### src/rtl/stopwatch_ctrl.sv
// Purpose : RUN/PAUSE/ADJUST mode controller owning the mm:ss counters and per-field blanking.
// Latency : raw inputs pass a 2-FF synchroniser, then button debounce; every output is registered and
//           changes the cycle after its cause.
// Backpressure: none. Tick inputs are single-cycle strobes and are consumed in the cycle they arrive.
//
// Ports:
//   i_clk, i_rst            clock; synchronous active-low reset (0 = reset)
//   i_tick_1hz / i_tick_2hz run-mode count tick / adjust-mode step tick
//   i_tick_fast             debounce sample strobe
//   i_tick_blink            blink phase toggle
//   i_btn_pause/i_btn_reset raw async buttons, active-high
//   i_sw_adj / i_sw_sel     raw async switches (adjust enable / field select, 1 = seconds)
//   o_minutes / o_seconds   binary count, 0..MAX_MIN / 0..59
//   o_blank_min/o_blank_sec per-field display blanking
//   o_paused / o_adj_active mode flags
module stopwatch_ctrl #(
  parameter int DB_SAMPLES = 3,
  parameter int MAX_MIN    = 59
) (
  input  logic       i_clk,
  input  logic       i_rst,
  input  logic       i_tick_1hz,
  input  logic       i_tick_2hz,
  input  logic       i_tick_fast,
  input  logic       i_tick_blink,
  input  logic       i_btn_pause,
  input  logic       i_btn_reset,
  input  logic       i_sw_adj,
  input  logic       i_sw_sel,
  output logic [5:0] o_minutes,
  output logic [5:0] o_seconds,
  output logic       o_blank_min,
  output logic       o_blank_sec,
  output logic       o_paused,
  output logic       o_adj_active
);

  typedef enum logic [1:0] {
    ST_RUN    = 2'd0,
    ST_PAUSE  = 2'd1,
    ST_ADJUST = 2'd2
  } state_t;

  // The counter only needs to reach DB_SAMPLES-1; the accepting sample clears it.
  localparam int         CW       = (DB_SAMPLES < 2) ? 1 : $clog2(DB_SAMPLES);
  localparam logic [5:0] MIN_MAX  = 6'(MAX_MIN);
  localparam logic [5:0] SEC_MAX  = 6'd59;
  localparam logic [CW-1:0] DB_LAST = CW'(DB_SAMPLES - 1);

  // Bit order of the synchroniser bus: {sel, adj, btn_reset, btn_pause}.
  logic [3:0]    r_sync1;
  logic [3:0]    r_sync2;
  logic [1:0]    r_stable;
  logic [1:0]    r_stable_d;
  logic [CW-1:0] r_db_cnt [0:1];

  state_t        r_state;
  state_t        r_ret;
  logic [5:0]    r_minutes;
  logic [5:0]    r_seconds;
  logic          r_blink;
  logic          r_blank_min;
  logic          r_blank_sec;
  logic          r_paused;
  logic          r_adj_active;

  logic [1:0]    w_press;
  logic          w_adj;
  logic          w_sel;
  state_t        w_state_nxt;
  state_t        w_ret_nxt;
  logic [5:0]    w_min_nxt;
  logic [5:0]    w_sec_nxt;
  logic          w_blink_nxt;

  // Using >= rather than == guarantees the field can never leave its legal range.
  function automatic logic [5:0] wrap_inc(input logic [5:0] v, input logic [5:0] max);
    return (v >= max) ? 6'd0 : v + 6'd1;
  endfunction

  assign w_press = r_stable & ~r_stable_d;
  assign w_adj   = r_sync2[2];
  assign w_sel   = r_sync2[3];

  // Synchroniser and button debounce.
  always_ff @(posedge i_clk) begin
    if (!i_rst) begin
      r_sync1    <= '0;
      r_sync2    <= '0;
      r_stable   <= '0;
      r_stable_d <= '0;
      for (int i = 0; i < 2; i++) r_db_cnt[i] <= '0;
    end else begin
      r_sync1    <= {i_sw_sel, i_sw_adj, i_btn_reset, i_btn_pause};
      r_sync2    <= r_sync1;
      r_stable_d <= r_stable;
      if (i_tick_fast) begin
        for (int i = 0; i < 2; i++) begin
          if (r_sync2[i] != r_stable[i]) begin
            if (r_db_cnt[i] == DB_LAST) begin
              r_stable[i] <= r_sync2[i];
              r_db_cnt[i] <= '0;
            end else begin
              r_db_cnt[i] <= r_db_cnt[i] + CW'(1);
            end
          end else begin
            r_db_cnt[i] <= '0;
          end
        end
      end
    end
  end

  // Next-state, next-count and blink. Ticks are judged against the current state.
  always_comb begin
    w_state_nxt = r_state;
    w_ret_nxt   = r_ret;
    w_min_nxt   = r_minutes;
    w_sec_nxt   = r_seconds;
    w_blink_nxt = r_blink ^ i_tick_blink;

    if (w_press[1]) begin
      w_min_nxt = 6'd0;
      w_sec_nxt = 6'd0;
    end else if (r_state == ST_RUN && i_tick_1hz) begin
      if (r_seconds >= SEC_MAX) begin
        w_sec_nxt = 6'd0;
        w_min_nxt = wrap_inc(r_minutes, MIN_MAX);
      end else begin
        w_sec_nxt = r_seconds + 6'd1;
      end
    end else if (r_state == ST_ADJUST && i_tick_2hz) begin
      // Adjust steps wrap within the selected field only; no carry.
      if (w_sel) w_sec_nxt = wrap_inc(r_seconds, SEC_MAX);
      else       w_min_nxt = wrap_inc(r_minutes, MIN_MAX);
    end

    // A pause press that coincides with the adjust switch wins; the switch is seen next cycle.
    case (r_state)
      ST_RUN: begin
        if (w_press[0]) begin
          w_state_nxt = ST_PAUSE;
        end else if (w_adj) begin
          w_state_nxt = ST_ADJUST;
          w_ret_nxt   = ST_RUN;
        end
      end
      ST_PAUSE: begin
        if (w_press[0]) begin
          w_state_nxt = ST_RUN;
        end else if (w_adj) begin
          w_state_nxt = ST_ADJUST;
          w_ret_nxt   = ST_PAUSE;
        end
      end
      ST_ADJUST: begin
        if (!w_adj) w_state_nxt = r_ret;
      end
      default: begin
        w_state_nxt = ST_RUN;
        w_ret_nxt   = ST_RUN;
      end
    endcase
  end

  always_ff @(posedge i_clk) begin
    if (!i_rst) begin
      r_state      <= ST_RUN;
      r_ret        <= ST_RUN;
      r_minutes    <= 6'd0;
      r_seconds    <= 6'd0;
      r_blink      <= 1'b0;
      r_blank_min  <= 1'b0;
      r_blank_sec  <= 1'b0;
      r_paused     <= 1'b0;
      r_adj_active <= 1'b0;
    end else begin
      r_state      <= w_state_nxt;
      r_ret        <= w_ret_nxt;
      r_minutes    <= w_min_nxt;
      r_seconds    <= w_sec_nxt;
      r_blink      <= w_blink_nxt;
      r_blank_min  <= (w_state_nxt == ST_ADJUST) & ~w_sel & w_blink_nxt;
      r_blank_sec  <= (w_state_nxt == ST_ADJUST) &  w_sel & w_blink_nxt;
      r_paused     <= (w_state_nxt == ST_PAUSE);
      r_adj_active <= (w_state_nxt == ST_ADJUST);
    end
  end

  assign o_minutes    = r_minutes;
  assign o_seconds    = r_seconds;
  assign o_blank_min  = r_blank_min;
  assign o_blank_sec  = r_blank_sec;
  assign o_paused     = r_paused;
  assign o_adj_active = r_adj_active;

endmodule

### config.mk
export PLATFORM = ihp-sg13g2
export DESIGN_NAME = stopwatch_ctrl
export DESIGN_NICKNAME = d
export VERILOG_FILES = /design/src/rtl/stopwatch_ctrl.sv
export SDC_FILE = /design/constraint.sdc
export NUM_CORES = 1
export LEC_CHECK = 0
export BUFFER_PORTS_ARGS = -buffer_cell sg13g2_buf_2
export CORE_ASPECT_RATIO = 0.9
export CORE_MARGIN = 17
export CORE_UTILIZATION = 30
export CTS_CLUSTER_SIZE = 7
export DETAILED_ROUTE_END_ITERATION = 16
export GPL_TIMING_DRIVEN = 0
export SLEW_MARGIN = 10
export SYNTH_ARGS = -nofsm -noshare
export SYNTH_HDL_FRONTEND = slang
export SYNTH_SLANG_ARGS = --single-unit
### constraint.sdc
create_clock -name i_clk -period 1.4 [get_ports i_clk]
set_input_delay 0.28 -clock i_clk [delete_from_list [all_inputs] [get_ports i_clk]]
set_output_delay 0.28 -clock i_clk [all_outputs]
set_load 0.005 [all_outputs]
### Word-level counts from Yosys, hierarchy flattened

Memory sizes are Yosys's and may differ from the RTL's.
Index checks and enable logic that the tools add are counted.

| word-level totals | value |
|---|---|
| memory bits (writable) | 4 |
| output and inout port bits | 16 |
| memories kept | 1 |
| logic and storage cells | 116 |
| flip-flop bits (word level) | 33 |

Memories:

| memory | depth | bits a word | read ports | clocked after Yosys merged registers in | wr ports | line | source |
|---|---|---|---|---|---|---|---|
| r_db_cnt | 2 | 2 | 2 | 0 | 2 | 55 | `logic [CW-1:0] r_db_cnt [0:1];` |

| operators by class | value |
|---|---|
| magnitude comparators | 2 |
| add/subtract/negate cells | 4 |
| multiplexer cells | 54 |
| equal/unequal tests | 14 |
| bitwise operators | 16 |
| reductions and logical operators | 11 |

Operators with widths:

| operator | count |
|---|---|
| 6-bit 2-to-1 mux | 9 |
| 1-bit 2-to-1 mux | 29 |
| 2-bit 2-to-1 mux | 14 |
| 6-bit by 1-bit adder with 6-bit output, second input constant | 2 |
| 6-bit >= comparator, second input constant | 2 |
| 2-bit one-hot mux with 3 select lines | 2 |
| 3-bit AND reduction | 3 |
| 2-bit == test, second input constant | 4 |
| 2-bit inequality test, second input constant | 4 |
| 1-bit bitwise OR | 6 |
| 5-bit AND reduction | 1 |
| 2-bit by 1-bit adder with 2-bit output, second input constant | 2 |
| 1-bit AND | 4 |
| 2-bit by 1-bit == test with 1-bit output, second input constant | 2 |
| 2-bit by 1-bit inequality test with 1-bit output, second input constant | 2 |
| 2-bit nonzero test | 2 |
| 1-bit inverter | 3 |
| 2-bit AND | 1 |
| 1-bit logical AND | 2 |
| 2-bit logical NOT | 1 |
| 1-bit inequality test | 2 |
| 2-bit inverter | 1 |
| 2-bit AND reduction | 1 |
| 2-bit OR reduction | 1 |
| 1-bit XOR | 1 |

### Longest topological paths before layout

Gate-level depths: netlist of the first run.

| logic depth | value |
|---|---|
| word-level depth | 9 |
| mapped depth | 6 |
| mapped depth without buffers | 5 |

### Worst setup path after synthesis of the first run

OpenSTA, ideal clock, no wires.

| timing | value |
|---|---|
| path kind | reg-to-reg |
| from | reg r_seconds[4] (netlist: o_seconds[4]) |
| to | reg r_minutes[5] (netlist: o_minutes[5]) |
| required time | 1262 ps |
| setup slack | 411 ps |
| buffers on the path | 1 |
| stages on the path, launching flop included | 7 |
| clock period less this slack | 989 ps |
| setup time | 138 ps |
| data arrival time | 851 ps |
| cells stage by stage | dfrbpq_1 -> nand3_1 -> nor4_2 -> or2_2 -> buf_8 -> nand3_1 -> a221oi_1 |

| between the ends | value |
|---|---|
| word-level cells in the longest chain between the ends | 3 |

RTL lines:

| item | line | source |
|---|---|---|
| from (decl) | 60 | `logic [5:0] r_seconds;` |
| from (signal assigned) | 181 | `r_seconds <= w_sec_nxt;` |
| 6-bit >= comparator | 126 | `if (r_seconds >= SEC_MAX) begin` |
| 2-bit by 1-bit inequality test with 1-bit output (no source line) | -- |  |
| 3-bit AND reduction (no source line) | -- |  |
| to (signal assigned) | 180 | `r_minutes <= w_min_nxt;` |
| to (decl) | 59 | `logic [5:0] r_minutes;` |

Every way passes these cells.
A chain may end at the register's enable or synchronous reset.

### Worst setup path in the final report of the first run

| timing | value |
|---|---|
| from | reg r_seconds[3] (netlist: o_seconds[3]) |
| to | reg r_minutes[5] (netlist: o_minutes[5]) |

The elaborated chain is that of the path after synthesis.

==> flow_metrics.env, run 1 <==
export IMPL_final_util=0.377
export IMPL_synth_seq_area_share=0.578
export IMPL_switching_share=0.149
export IMPL_post_cts_setup_buffer_count=0
export IMPL_syn_avg_cell_area_sq_um=18.3
export IMPL_synthCells=157
export IMPL_seqPwrFrac=0.710
export IMPL_via_per_inst=4.98
export IMPL_run_status="complete, no violations"
export IMPL_cts_resized=0
export IMPL_p_clk_frac=0.255
export IMPL_worstPathRequired_ns=1.48
export IMPL_fmax_mhz=917
export IMPL_slew_headroom=0.922
export IMPL_dr_wl_metal3_um=1760
export IMPL_tritoncts_num_buffers=9
export IMPL_clockBufferDepth=2
export IMPL_p_switching_w=0.000282
export IMPL_cts_tree="built"
export IMPL_final_cells=231
export IMPL_finalClockSkew_ns=0.00387
export IMPL_yosysWarnings=1
export IMPL_firstDrtPassIters=4
export IMPL_hpwl_um=3050
export IMPL_drv_fanout=0
export IMPL_ys_flop_type="dfrbpq_1"
export IMPL_fp_coreArea_sq_um=9320
export IMPL_regArea_sq_um=1670
export IMPL_vias=1151
export IMPL_grt_ovfl_total=0
export IMPL_min_delay_start="i_btn_pause"
export IMPL_clkTransAtPathRegs_ns=0.04
export IMPL_antenna_left=0
export IMPL_syn_area_sq_um=2880
export IMPL_path_max_fanout=7
export IMPL_critical_path_class="register to register"
export IMPL_endpoint_kind="register"
export IMPL_pre_cts_ws_ns=0.287
export IMPL_final_nets=237
export IMPL_rsz0062_at_grt="no"
export IMPL_taps=0
export IMPL_rows=24
export IMPL_whs_ns=0.210
export IMPL_routedWlPerCell_um=17.7
export IMPL_tns_ns=0
export IMPL_setup_viol=0
export IMPL_ios=26
export IMPL_maxUsedRoutingLayer="Metal4"
export IMPL_r2r_start="o_seconds[3]"
export IMPL_holdCritPathClass="primary input to register"
export IMPL_port_buffers=25
export IMPL_critPathArrivalTime_ns=1.17
export IMPL_cts_sinks=34
export IMPL_drv_slew=0
export IMPL_period_share=0.779
export IMPL_place_congestion=0.477
export IMPL_synth_cell_types=33
export IMPL_p_per_area_nw_per_um2=539
export IMPL_grt_antenna_before_repair=0
export IMPL_ir_drop_uv=3560
export IMPL_hold_viol=0
export IMPL_mostFrequentLayoutCells="34 x dfrbpq_1, 34 x tiehi, 26 x buf_2"
export IMPL_syn_to_final_growth_pct=22.1
export IMPL_drcViolationCount=0
export IMPL_grt_pass1_vias=1126
export IMPL_worst_slack_ns=0.310
export IMPL_grt_pass1_wl_um=6520
export IMPL_fin_crit_ns=1.09
export IMPL_cts_root_buffer="buf_4"
export IMPL_metal2_length_um=2230
export IMPL_p_int_w=0.00161
export IMPL_htreeDepth=3
export IMPL_max_cap_violations=0
export IMPL_synth_seq_cells=34
export IMPL_grtUsageTotal=0.0346
export IMPL_dieArea_sq_um=17400
export IMPL_cts_hold_buf=0
export IMPL_layout_drive_gt1_share=0.182
export IMPL_num_antenna_cells=0
export IMPL_fp_dieH_um=127
export IMPL_drt_iter0_markers=83
export IMPL_clock_latency_ns=0.22
export IMPL_startpoint="o_seconds[3]"
export IMPL_comb_power_share=0.035
export IMPL_totalWireLength_um=4090
export IMPL_fillers=596
export IMPL_grt_max_degree=9
export IMPL_p_leak_nw=375
export IMPL_wl_metal4_um=99
export IMPL_multi_input_area_sq_um=1100
export IMPL_die_w_um=137
export IMPL_initial_core_util=0.309
export IMPL_worstMarginPinSlew_ns=0.195
export IMPL_worst_setup_path_start_kind="register"
export IMPL_dpl_cell_count=216
[power groups by stage]
stage	sequential, W	combinational, W	clock [W]
after floorplan	0.00136	0.0000416	0
after global placement	0.00136	0.0000661	0
after detailed placement	0.00136	0.0000670	0
after CTS	0.00135	0.0000673	0.000506
after global routing	0.00135	0.0000764	0.000550
final	0.00135	0.0000665	0.000483
[sequential cells by signal (all words and copies together) (netlist names), 2 cells and up]
register,count
r_stable,2
r_db_cnt,4
r_stable_d,2
r_sync1,4
o_minutes,6
o_seconds,6
r_sync2,4
[kinds of logic (layout without fill, tap and decap cells)]
family	after synthesis	after routing	share of synthesized area
flops	34	34	0.578
mux	4	4	0.0252
simple gates	72	72	0.237
other cells	1	34	0.00252
xor+xnor	7	7	0.0353
buf+inv	15	56	0.0372
compound gates	24	24	0.0844
[per-stage QoR]
step / power, W / instance area [sq um]
final: 0.00190 / 3520
after global routing: 0.00197 / 3520
after CTS: 0.00192 / 3520
after detailed placement: 0.00143 / 3350
after global placement: 0.00143 / 3350
after floorplan: 0.00140 / 3120
[cell usage after synthesis (3+ instances only)]
master    number  area (sq um)
inv_1         11          59.9
o21ai_1        6          54.4
and2_1        15           136
nand3_1        8          72.6
nor2_1        16           116
and4_1         3          43.5
nand2_1        9          65.3
xnor2_1        4          58.1
xor2_1         3          43.5
mux2_1         4          72.6
nand3b_1       3          38.1
dfrbpq_1      34          1670
a21oi_1       12           109
[per-layer routing]
layer,track usage,up-vias
Metal1,-,669
Metal2,0.0913,465
Metal3,0.0528,17
Metal4,0,0
Metal5,0,-
[final timing paths]
path	cells past startpoint	slack, ns	endpoint
worst min-delay path	2	0.21	r_sync1[0]
worst max register to register	6	0.31	o_minutes[5]
worst min register to register	1	0.26	r_sync2[2]
worst max-delay path	6	0.31	o_minutes[5]
[area by class of cell]
cell class / count / area share
inverters: 11 / 0.0170
plain buffers: 4 / 0.0134
clock buffers: 9 / 0.0372
flip-flops and latches: 34 / 0.474
tie cells: 34 / 0.0702
clock inverters: 6 / 0.00929
repair buffers: 26 / 0.0666
multi-input cells: 107 / 0.313
[worst max-delay path, cell delays in order, from the launching register on]
cell and delay [ns]:
dfrbpq_1 0.23, nand3_1 0.15, nor4_2 0.16, or2_2 0.13, buf_8 0.08, nand3_1 0.08, a221oi_1 0.13
Power figures use the tool's default switching activity.
==> run 2, diff against run 1 <==
Clock period 1.4 ns to 1 ns, I/O delays scaled along.
==> run 2 against run 1 <==
  * The run now ends with negative setup slack unresolved
  * Register-to-register slack got worse by 0.32 ns
  * Fmax is 7.7% higher
  * Largest power group unchanged
  * Final cell count up 5.6%
  * Routed wire length increased by 3.8%
  * Worst setup slack got worse by 0.32 ns
  * Flip-flop and latch count unchanged
  * Clock skew hardly changed
  * Count of clock-buffer cells in the layout stayed put
  * Combinational power is 48% higher
==> flow_metrics.env, run 2 (synthesized netlist as in run 1, its figures left out) <==
export IMPL_run_status="finished, violations left"
export IMPL_violations="negative setup slack"
export IMPL_dpl_cell_area_sq_um=3350
export IMPL_layout_commonest_cell="tiehi"
export IMPL_fp_dieH_um=127
export IMPL_htreeDepth=3
export IMPL_power_w=0.00266
export IMPL_setup_viol=2
export IMPL_clkTransAtPathRegs_ns=0.04
export IMPL_place_congestion=0.477
export IMPL_totalWireLength_um=4250
export IMPL_die_w_um=137
export IMPL_rsz0062_at_grt="yes"
export IMPL_worstMarginPinSlew_ns=0.173
export IMPL_drv_fanout=0
export IMPL_layout_drive_gt1_share=0.205
export IMPL_clockBufferDepth=2
export IMPL_gr_max_usage_layer="Metal2"
export IMPL_whs_ns=0.131
export IMPL_antenna_left=0
export IMPL_cts_sinks=34
export IMPL_cts_tree="built"
export IMPL_cts_hold_buf=0
export IMPL_tns_ns=-0.0133
export IMPL_period_share=1.01
export IMPL_drt_iter0_markers=72
export IMPL_worst_slack_ns=-0.0122
export IMPL_dieArea_sq_um=17400
export IMPL_worst_setup_path_start_kind="register"
export IMPL_path_max_fanout=7
export IMPL_grt_ovfl_total=0
export IMPL_finalClockSkew_ns=0.00404
export IMPL_clock_latency_ns=0.22
export IMPL_ios=26
export IMPL_fp_coreArea_sq_um=9320
export IMPL_grt_pass1_wl_um=6740
export IMPL_fin_crit_ns=1.01
export IMPL_grt_pass1_vias=1164
export IMPL_holdCritPathClass="primary input to register"
export IMPL_fillers=585
export IMPL_final_util=0.388
export IMPL_taps=0
export IMPL_cts_root_buffer="buf_4"
export IMPL_drcViolationCount=0
export IMPL_critical_path_class="register to register"
export IMPL_grtUsageTotal=0.0355
export IMPL_p_per_area_nw_per_um2=735
export IMPL_routedWlPerCell_um=17.4
export IMPL_via_per_inst=4.89
export IMPL_metal2_usage=0.0935
export IMPL_slew_headroom=0.931
export IMPL_initial_core_util=0.309
export IMPL_final_area_sq_um=3620
export IMPL_grt_util_metal4=0
export IMPL_final_nets=250
export IMPL_critPathArrivalTime_ns=1.09
export IMPL_drv_slew=0
export IMPL_grt_antenna_before_repair=0
export IMPL_ir_drop_uv=3950
export IMPL_tritoncts_num_buffers=9
export IMPL_firstDrtPassIters=4
export IMPL_hold_viol=0
export IMPL_metal3_usage=0.0544
export IMPL_hpwl_um=3050
export IMPL_port_buffers=25
export IMPL_num_antenna_cells=0
export IMPL_max_cap_violations=0
export IMPL_worstPathRequired_ns=1.08
export IMPL_grt_max_degree=9
export IMPL_vias=1193
export IMPL_rows=24
export IMPL_syn_to_final_growth_pct=25.7
export IMPL_mostFrequentLayoutCells="34 x tiehi, 30 x dfrbpq_1, 28 x buf_2"
export IMPL_endpoint_kind="register"
export IMPL_p_leak_nw=371
export IMPL_fmax_mhz=988
## run 2: cell count changes in the layout (fill, tap and decap cells not counted)
cell      delta
buf_1       +12
nor2_2       +1
buf_2        +2
dfrbpq_1     -4
a21oi_2      +2
dfrbpq_2     +4
buf_8        -1
a21oi_1      -2
nor2_1       -1
## run 2: path summary, 6_finish.rpt
check                     from      endpoint  slack [ns]  cells after the start
setup reg to reg  o_adj_active  o_minutes[5]       -0.01                      5
setup / recovery  o_adj_active  o_minutes[5]       -0.01                      5
hold / removal     i_btn_pause    r_sync1[0]        0.13                      2
hold reg to reg     r_sync1[2]    r_sync2[2]        0.26                      1
## run 2: timing repair
item                                    in CTS  in global routing
resized for setup                            5                  3
setup buffers                                7                  7
endpoints found under the setup margin       5                 10
gates cloned                                 0                  0
pin swaps                                    4                  8
## run 2: metrics by stage
| stage | instances | setup WS, ns |
|---|---|---|
| final | 244 | -0.0122 |
| after global routing | 244 | -0.0899 |
| after CTS | 237 | -0.0112 |
| after detailed placement | 216 | -0.0697 |
| after global placement | 215 | -0.0478 |
| after floorplan | 190 | 0.0114 |
## run 2: layer usage
metal	vias up	wire length (um)
Metal1	693	-
Metal2	483	2360
Metal3	17	1800
Metal4	0	83
Metal5	-	0
## run 2: final cells by class
cell class | instances | area (sq um) | share of cell area
repair buffers | 40 | 337 | 0.0932
multi-input cells | 107 | 1110 | 0.308
tie cells | 34 | 247 | 0.0682
plain buffers | 3 | 25.4 | 0.00702
clock inverters | 6 | 32.7 | 0.00902
inverters | 11 | 59.9 | 0.0165
clock buffers | 9 | 131 | 0.0361
flip-flops and latches | 34 | 1670 | 0.462
## run 2: power breakdown
part | switching, W | total, W | internal, W
combinational | 0.0000545 | 0.0000982 | 0.0000438
sequential | 0.0000143 | 0.00189 | 0.00187
clock | 0.000328 | 0.000676 | 0.000347
total | 0.000397 | 0.00266 | 0.00226
## run 2: worst max-delay path: stages, from the launching register on
cell and delay, ns:
dfrbpq_2 0.20, nand2b_2 0.12, nor4_2 0.17, or2_2 0.16
nand3_1 0.08, a221oi_1 0.13
